--- config.mk ---
export PLATFORM = ihp-sg13g2
export DESIGN_NAME = interest_parser
export DESIGN_NICKNAME = d
export VERILOG_FILES = /design/src/rtl/interest_parser.sv
export SDC_FILE = /design/constraint.sdc
export NUM_CORES = 1
export LEC_CHECK = 0
export BUFFER_PORTS_ARGS = -buffer_cell sg13g2_buf_2
export CORE_ASPECT_RATIO = 0.6
export CORE_MARGIN = 20
export CORE_UTILIZATION = 54
export CTS_CLUSTER_DIAMETER = 30
export DETAILED_ROUTE_END_ITERATION = 8
export PLACE_DENSITY_LB_ADDON = 0.2
export SYNTH_ARGS = -nofsm -noshare
export SYNTH_HDL_FRONTEND = slang
export SYNTH_SLANG_ARGS = --single-unit
--- constraint.sdc ---
create_clock -name clk -period 2.5 [get_ports clk]
set_input_delay 0.375 -clock clk [delete_from_list [all_inputs] [get_ports clk]]
set_output_delay 0.375 -clock clk [all_outputs]
set_load 0.05 [all_outputs]
--- src/rtl/interest_parser.sv ---
// Byte-serial interest packet parser: validates the header, assembles the name into a left-aligned prefix, and holds it for the PIT stage.
// Optional statistics counters are enabled by defining INTEREST_PARSER_STATS_EN.
module interest_parser #(
  parameter logic [7:0] INTEREST_TYPE  = 8'h05,
  parameter int         MAX_NAME_BYTES = 8,
  parameter int         STAT_W         = 16,
  localparam int        PREFIX_W       = 8 * MAX_NAME_BYTES
) (
  input  logic                clk,
  input  logic                rst,
  input  logic                in_valid,
  input  logic [7:0]          in_data,
  output logic                in_ready,
  output logic [PREFIX_W-1:0] prefix,
  output logic [5:0]          len,
  output logic                prefix_ready,
  input  logic                pit_ack,
  output logic [STAT_W-1:0]   accept_cnt,
  output logic [STAT_W-1:0]   drop_cnt
);

  typedef enum logic [2:0] {
    ST_IDLE     = 3'd0,
    ST_LEN      = 3'd1,
    ST_NAME     = 3'd2,
    ST_HOLD     = 3'd3,
    ST_DROP_LEN = 3'd4,
    ST_DROP     = 3'd5
  } state_t;

  localparam logic [7:0] MAX_LEN = 8'(MAX_NAME_BYTES);

  state_t              state_r, state_nxt_s;
  logic                run_r;
  logic                xfer_s;
  logic                len_ok_s;
  logic                last_byte_s;
  logic [5:0]          byte_idx_r;
  logic [7:0]          skip_cnt_r;
  logic [PREFIX_W-1:0] prefix_r;
  logic [5:0]          len_r;
  logic                prefix_ready_r;

  // run_r keeps in_ready low until the first clock after reset release
  assign in_ready    = run_r && (state_r != ST_HOLD);
  assign xfer_s      = in_valid && in_ready;
  assign len_ok_s    = (in_data != 8'd0) && (in_data <= MAX_LEN);
  assign last_byte_s = (byte_idx_r == (len_r - 6'd1));

  // Next-state decode
  always_comb begin
    state_nxt_s = state_r;
    case (state_r)
      ST_IDLE: begin
        if (xfer_s) state_nxt_s = (in_data == INTEREST_TYPE) ? ST_LEN : ST_DROP_LEN;
        else        state_nxt_s = state_r;
      end
      ST_LEN: begin
        if (xfer_s) begin
          if (len_ok_s)               state_nxt_s = ST_NAME;
          else if (in_data == 8'd0)   state_nxt_s = ST_IDLE;
          else                        state_nxt_s = ST_DROP;
        end else begin
          state_nxt_s = state_r;
        end
      end
      ST_NAME: begin
        if (xfer_s && last_byte_s) state_nxt_s = ST_HOLD;
        else                       state_nxt_s = state_r;
      end
      ST_HOLD: begin
        if (pit_ack) state_nxt_s = ST_IDLE;
        else         state_nxt_s = state_r;
      end
      ST_DROP_LEN: begin
        if (xfer_s) state_nxt_s = (in_data == 8'd0) ? ST_IDLE : ST_DROP;
        else        state_nxt_s = state_r;
      end
      ST_DROP: begin
        if (xfer_s && (skip_cnt_r == 8'd1)) state_nxt_s = ST_IDLE;
        else                                state_nxt_s = state_r;
      end
      default: state_nxt_s = ST_IDLE;
    endcase
  end

  // State register
  always_ff @(posedge clk or posedge rst) begin
    if (rst) begin
      state_r <= ST_IDLE;
      run_r   <= 1'b0;
    end else begin
      state_r <= state_nxt_s;
      run_r   <= 1'b1;
    end
  end

  // Name assembly, skip counter and presentation flag
  always_ff @(posedge clk or posedge rst) begin
    if (rst) begin
      byte_idx_r     <= 6'd0;
      skip_cnt_r     <= 8'd0;
      prefix_r       <= {PREFIX_W{1'b0}};
      len_r          <= 6'd0;
      prefix_ready_r <= 1'b0;
    end else begin
      prefix_ready_r <= (state_nxt_s == ST_HOLD);
      case (state_r)
        ST_LEN: begin
          if (xfer_s && len_ok_s) begin
            len_r      <= in_data[5:0];
            prefix_r   <= {PREFIX_W{1'b0}};
            byte_idx_r <= 6'd0;
          end else if (xfer_s && (in_data != 8'd0)) begin
            skip_cnt_r <= in_data;
          end
        end
        ST_NAME: begin
          if (xfer_s) begin
            for (int i = 0; i < MAX_NAME_BYTES; i++) begin
              if (byte_idx_r == 6'(i)) prefix_r[PREFIX_W-1-8*i -: 8] <= in_data;
            end
            byte_idx_r <= byte_idx_r + 6'd1;
          end
        end
        ST_DROP_LEN: begin
          if (xfer_s) skip_cnt_r <= in_data;
        end
        ST_DROP: begin
          if (xfer_s) skip_cnt_r <= skip_cnt_r - 8'd1;
        end
        default: ;
      endcase
    end
  end

  assign prefix       = prefix_r;
  assign len          = len_r;
  assign prefix_ready = prefix_ready_r;

`ifdef INTEREST_PARSER_STATS_EN
  logic [STAT_W-1:0] accept_cnt_r, drop_cnt_r;
  logic              accept_evt_s, drop_evt_s;

  assign accept_evt_s = (state_r == ST_HOLD) && pit_ack;
  assign drop_evt_s   = xfer_s && (((state_r == ST_IDLE) && (in_data != INTEREST_TYPE)) ||
                                   ((state_r == ST_LEN) && !len_ok_s));

  // Saturating packet counters
  always_ff @(posedge clk or posedge rst) begin
    if (rst) begin
      accept_cnt_r <= {STAT_W{1'b0}};
      drop_cnt_r   <= {STAT_W{1'b0}};
    end else begin
      if (accept_evt_s && (accept_cnt_r != {STAT_W{1'b1}}))
        accept_cnt_r <= accept_cnt_r + {{(STAT_W-1){1'b0}}, 1'b1};
      if (drop_evt_s && (drop_cnt_r != {STAT_W{1'b1}}))
        drop_cnt_r <= drop_cnt_r + {{(STAT_W-1){1'b0}}, 1'b1};
    end
  end

  assign accept_cnt = accept_cnt_r;
  assign drop_cnt   = drop_cnt_r;
`else
  assign accept_cnt = {STAT_W{1'b0}};
  assign drop_cnt   = {STAT_W{1'b0}};
`endif

endmodule
==> metrics, run 1 <==
outcome=finished, violations left; failing checks=max-fanout violations; H-tree levels=4; Setup-failing EPs final=0; Pleak=0.331 µW; RSZ-0062 raised after global routing=false; Post-CTS Resized=0; setup TNS=0 ns; CP Capture Type=flop; Crit. Startpoint=state_r[0]$_DFF_PP0_; NumNets Final=500; detailed-route DRC error count=0; top cell type's share of synthesized area=0.570; mapped cell area=7650 µm²; vias per inst=6.14; Fmax=0.585 GHz; row cnt=23; Reg2Reg Depth=7; Reg-to-Reg Start=state_r[0]$_DFF_PP0_; CP bufs+invs=2; crit start category=flop; Inserted Diodes=0; Hold WC Path Type=flop to flop; WL Metal4=375 µm; Area Growth Syn to Fin=19.8%; critical setup path kind=flop to flop; Synth Warn #=1; Syn Area/Cell=20.0 µm²; worst skew pair latency=0.29 ns; GRT Residual Overflow=0; CTS Hold Bufs=0; most frequent cells in the layout=dfrbpq_1, buf_2, mux2_1; Max VDD drop=3.27 mV; Critical-path top delay cell=o21ai_1; slew at the pin with the worst max-slew slack=0.569 ns; WP data arrival=1.88 ns; WL Metal3=7720 µm; core area=13300 µm²; Metal2 WL=7340 µm; I/O pin count=116; Pwr Density=416 nW/µm²; largest fanout on the critical path=8; first-pass GRT wire length=23100 µm; critical-path cell list=inv_8 > nor4_2 > nand3_1 > nand2_2 > buf_1 > o21ai_1 > mux2_1; number of max-cap violations=0; die height=132 µm; Worst-path clk slew=0.03 ns; fin. max-slew vios=0; Unique masters post-synth=31; Syn Inst Count=382; max-fanout violation count=1; critical path required time=2.67 ns; drt wl/cell=31.3 µm; crit-path max cell delay=0.30 ns; vias after detailed routing=3029; critical path depth=7; post-layout util=0.688; most common cell after layout, fill and taps aside=dfrbpq_1; skew final=0.00295 ns; Synth area leaders=dfrbpq_1, mux2_1, o21ai_1; #FFs+latches synth=89; Final Hold Fails=0; Num CTS Buffers=17; # port buffers=83; DRT antenna net count=0; Total GRT Usage=0.0809; tapcell count=0; vias in the first global route=3187; Max-slew headroom=0.773; Routed WL=15400 µm; routability cong.=0.552; Final min period=1.71 ns; pin count of the biggest net entering global routing=17; initial antenna violation count=0; 1st-pass router iterations=4; clock root buffer=buf_8; CTS tree=done; Critical Path End=prefix[31]$_DFFE_PP0P_; share of cells above drive strength 1=0.225; die area=25600 µm²; die width=194 µm; fin crit share=0.683; clock sink count=89; Reg2Reg Capture Point=prefix[31]$_DFFE_PP0P_; area leader, netlist=dfrbpq_1; top routing layer in use=Metal4; initial detailed-routing violation count=192; initial core utilization=0.574; Post-DP HPWL=11900 µm; setup slack, reg-to-reg=0.79 ns; CTS Buffer Depth=2; Top delay family on crit path=simple AND/OR/NAND/NOR gates; post-CTS setup repair buffer count=0; sequential share of the synthesized area=0.570
## worst reg2reg max path, delay by kind of cell (launching register included)
kind	cells	stage delay (ns)
simple gates	3	0.63
compound gates	1	0.30
flops	1	0.25
buf+inv	2	0.21
mux	1	0.21
## worst min-delay path by stage
| stage | from | to | cells past startpoint |
|---|---|---|---|
| after global routing | in_data[2] | len[2]$_DFFE_PP0P_ | 2 |
| after floorplan | skip_cnt_r[4]$_DFFE_PP0P_ | skip_cnt_r[4]$_DFFE_PP0P_ | 2 |
| final | len[5]$_DFFE_PP0P_ | len[5]$_DFFE_PP0P_ | 1 |
| after detailed placement | len[5]$_DFFE_PP0P_ | len[5]$_DFFE_PP0P_ | 1 |
| after global placement | len[5]$_DFFE_PP0P_ | len[5]$_DFFE_PP0P_ | 1 |
| after CTS | pit_ack | state_r[1]$_DFF_PP0_ | 3 |
## power breakdown
group	internal, µW	total (µW)	switching [µW]
clock network	965	1400	436
logic	101	316	215
registers	2030	2090	62.3
## registers in the layout (all words and copies together) (netlist names)
name          count
prefix           64
skip_cnt_r        8
byte_idx_r        6
len               6
state_r           3
prefix_ready      1
run_r             1
## synth_stat cells
cell and number:
nor3_1 12, nand2_1 10, tiehi 1, nor3_2 1, a21o_1 1, xnor2_1 3, xor2_1 5, nor4_1 4
mux2_1 68, buf_1 46, a21oi_1 10, tielo 1, nor2_1 18, a22oi_1 3, buf_8 2, inv_1 9
buf_4 3, nor4_2 2, nand3_1 10, or2_1 3, nand2_2 7, nand4_1 4, and2_1 15, a221oi_1 2
nor2b_1 4, inv_8 1, nand2b_1 7, o21ai_1 39, dfrbpq_1 89, buf_2 1, and3_1 1
## per-layer routing
| metal | GRT usage | vias up |
|---|---|---|
| Metal3 | 0.149 | 69 |
| Metal2 | 0.175 | 1420 |
| Metal5 | 0 | - |
| Metal4 | 0.00226 | 0 |
| Metal1 | - | 1540 |
## cell families after synthesis
| family | synth area share |
|---|---|
| compound gates | 0.0679 |
| xor+xnor | 0.0152 |
| buf+inv | 0.0655 |
| flops | 0.570 |
| mux | 0.161 |
| other cells | 0.00190 |
| simple gates | 0.118 |
## cell type report
type | instances | area, µm²
fillers | 587 | 4150
inverters | 10 | 67.1
tie cells | 33 | 240
clock inverters | 7 | 38.1
multi-input cells | 229 | 2770
clock buffers | 17 | 749
repair buffers | 108 | 934
flip-flops and latches | 89 | 4360
## stage by stage
stage / std cells / setup slack, ns / cell area, µm² / hold WS, ns / total power [µW]
floorplan: 413 / 0.379 / 7870 / 0.279 / 2370
global placement: 469 / 0.696 / 8370 / 0.296 / 2410
detailed placement: 469 / 0.599 / 8370 / 0.295 / 2410
CTS: 493 / 0.816 / 9160 / 0.303 / 3810
global route: 493 / 0.664 / 9160 / 0.308 / 3910
finish: 493 / 0.792 / 9160 / 0.297 / 3810
(Power assumes the default switching activity.)
==> inputs of run 2 (changes only) <==
Settings changed: CORE_UTILIZATION 54 to 48.
Clock period 2.5 ns to 1.5 ns, I/O delays scaled along.
==> metrics, run 2 (synthesis results as in run 1) <==
Final min period=1.39 ns; Setup-failing EPs final=0; core area=15400 µm²; CTS Hold Bufs=0; WHS=0.156 ns; Comb pwr share=0.085; Switch Pwr=1200 µW; max-fanout violation count=1; H-tree levels=4; sw frac=0.189; CP bufs+invs=2; critical path required time=1.68 ns; clock sink count=89; Total GRT Usage=0.0757; skew final=0.00626 ns; Clock Power Share=0.368; die width=203 µm; largest fanout on the critical path=8; worst skew pair latency=0.30 ns; Top delay family on crit path=simple AND/OR/NAND/NOR gates; share of cells above drive strength 1=0.234; Pwr Density=688 nW/µm²; CTS Buffer Depth=2; critical-path cell list=inv_8 > nor4_2 > nand3_1 > nand2_2 > buf_1 > nand2_2 > mux2_1; initial detailed-routing violation count=137; setup slack, reg-to-reg=0.11 ns; Reg2Reg Depth=7; post-route cell area=9240 µm²; outcome=finished, violations left; Area Growth Syn to Fin=20.9%; crit start category=flop; Post-DP HPWL=12400 µm; Pleak=0.451 µW; Sequential Power Share=0.547; Final Hold Fails=0; Post-CTS Resized=0; Worst path most repeated cell=nand2_2; DRT antenna net count=0; CP Capture Type=flop; Reg2Reg Capture Point=prefix[46]$_DFFE_PP0P_; Hold Startpoint=pit_ack; pin count of the biggest net entering global routing=17; critical setup path kind=flop to flop; WP data arrival=1.56 ns; Fmax=0.720 GHz; number of flip-flops in the largest register=64; internal power=5160 µW; first-pass GRT wire length=23700 µm; row cnt=25; slew at the pin with the worst max-slew slack=0.327 ns; die area=28000 µm²; most common cell after layout, fill and taps aside=dfrbpq_1; GRT Residual Overflow=0; Max VDD drop=9.24 mV; Inserted Diodes=0; Area after DPL=8460 µm²; detailed-route DRC error count=0; vias after detailed routing=2970; I/O pin count=116; Hold WC Path Type=primary input to flop; # port buffers=83; 1st-pass router iterations=4; routability cong.=0.545; fin. max-slew vios=0; number of max-cap violations=0; most frequent cells in the layout=dfrbpq_1, buf_2, mux2_1; fin crit share=0.925; Hold Crit Depth=3; failing checks=max-fanout violations; die height=138 µm; Reg-to-Reg Start=state_r[0]$_DFF_PP0_; CTS tree=done; Max-slew headroom=0.869; post-CTS setup repair buffer count=0; RSZ-0062 raised after global routing=false; drt wl/cell=31.5 µm; initial antenna violation count=0; NumNets Final=508; Hold EP=state_r[1]$_DFF_PP0_; vias in the first global route=3209; vias per inst=5.93; Worst-path clk slew=0.03 ns; clock root buffer=buf_8; Routed WL=15800 µm; setup TNS=0 ns; tapcell count=0; initial core utilization=0.497; Critical-path top delay cell=dfrbpq_1; crit-path max cell delay=0.25 ns; Num CTS Buffers=17
==> run 2: cell types whose count changed in the layout (fill, tap and decap cells not counted) <==
cell and change:
buf_8 +1, buf_1 +3, buf_2 +4, inv_2 +1, inv_1 -1
==> run 2: stage by stage <==
stage	cells	util	power, µW	setup WS, ns
5_1_grt	501	0.601	6530	0.0204
2_1_floorplan	413	-	3940	0.291
3_5_place_dp	477	0.550	4030	0.00810
6_report	501	0.601	6360	0.112
4_1_cts	501	0.601	6370	0.124
3_3_place_gp	477	0.550	4010	0.0705
==> run 2: power by group through the flow <==
stage	clock (µW)	combinational (µW)	sequential, µW
final	2340	538	3480
after global routing	2450	596	3490
after CTS	2370	527	3480
after detailed placement	0	523	3510
after global placement	0	511	3500
after floorplan	0	452	3490
==> run 2: routing by layer <==
metal / vias to the layer above / wire length (µm) / track usage
Metal5: - / 0 / 0
Metal4: 0 / 100 / 0
Metal3: 21 / 8260 / 0.144
Metal2: 1392 / 7430 / 0.160
Metal1: 1557 / - / -
==> run 2: layout make-up <==
type                    instances  area, µm²
multi-input cells             229       2770
repair buffers                116       1020
flip-flops and latches         89       4360
clock inverters                 7       38.1
clock buffers                  17        749
inverters                      10       68.9
tie cells                      33        240
fillers                       758       6130
==> run 2: worst max path at each step <==
stage	from	endpoint	slack, ns	cells past startpoint
after global placement	in_data[2]	prefix[45]$_DFFE_PP0P_	0.07	8
final	state_r[0]$_DFF_PP0_	prefix[46]$_DFFE_PP0P_	0.11	7
after global routing	run_r$_DFF_PP0_	prefix[46]$_DFFE_PP0P_	0.02	7
after CTS	state_r[0]$_DFF_PP0_	prefix[41]$_DFFE_PP0P_	0.12	7
after floorplan	rst	byte_idx_r[0]$_DFFE_PP0P_	0.29	1
after detailed placement	in_data[2]	prefix[43]$_DFFE_PP0P_	0.008	8
==> run 2: worst register-to-register path, delay by kind of cell, from the launching register on <==
family / cells / stage delay [ns]
buffers and inverters: 2 / 0.18
DFF: 1 / 0.25
muxes: 1 / 0.19
and+or+nand+nor: 4 / 0.67
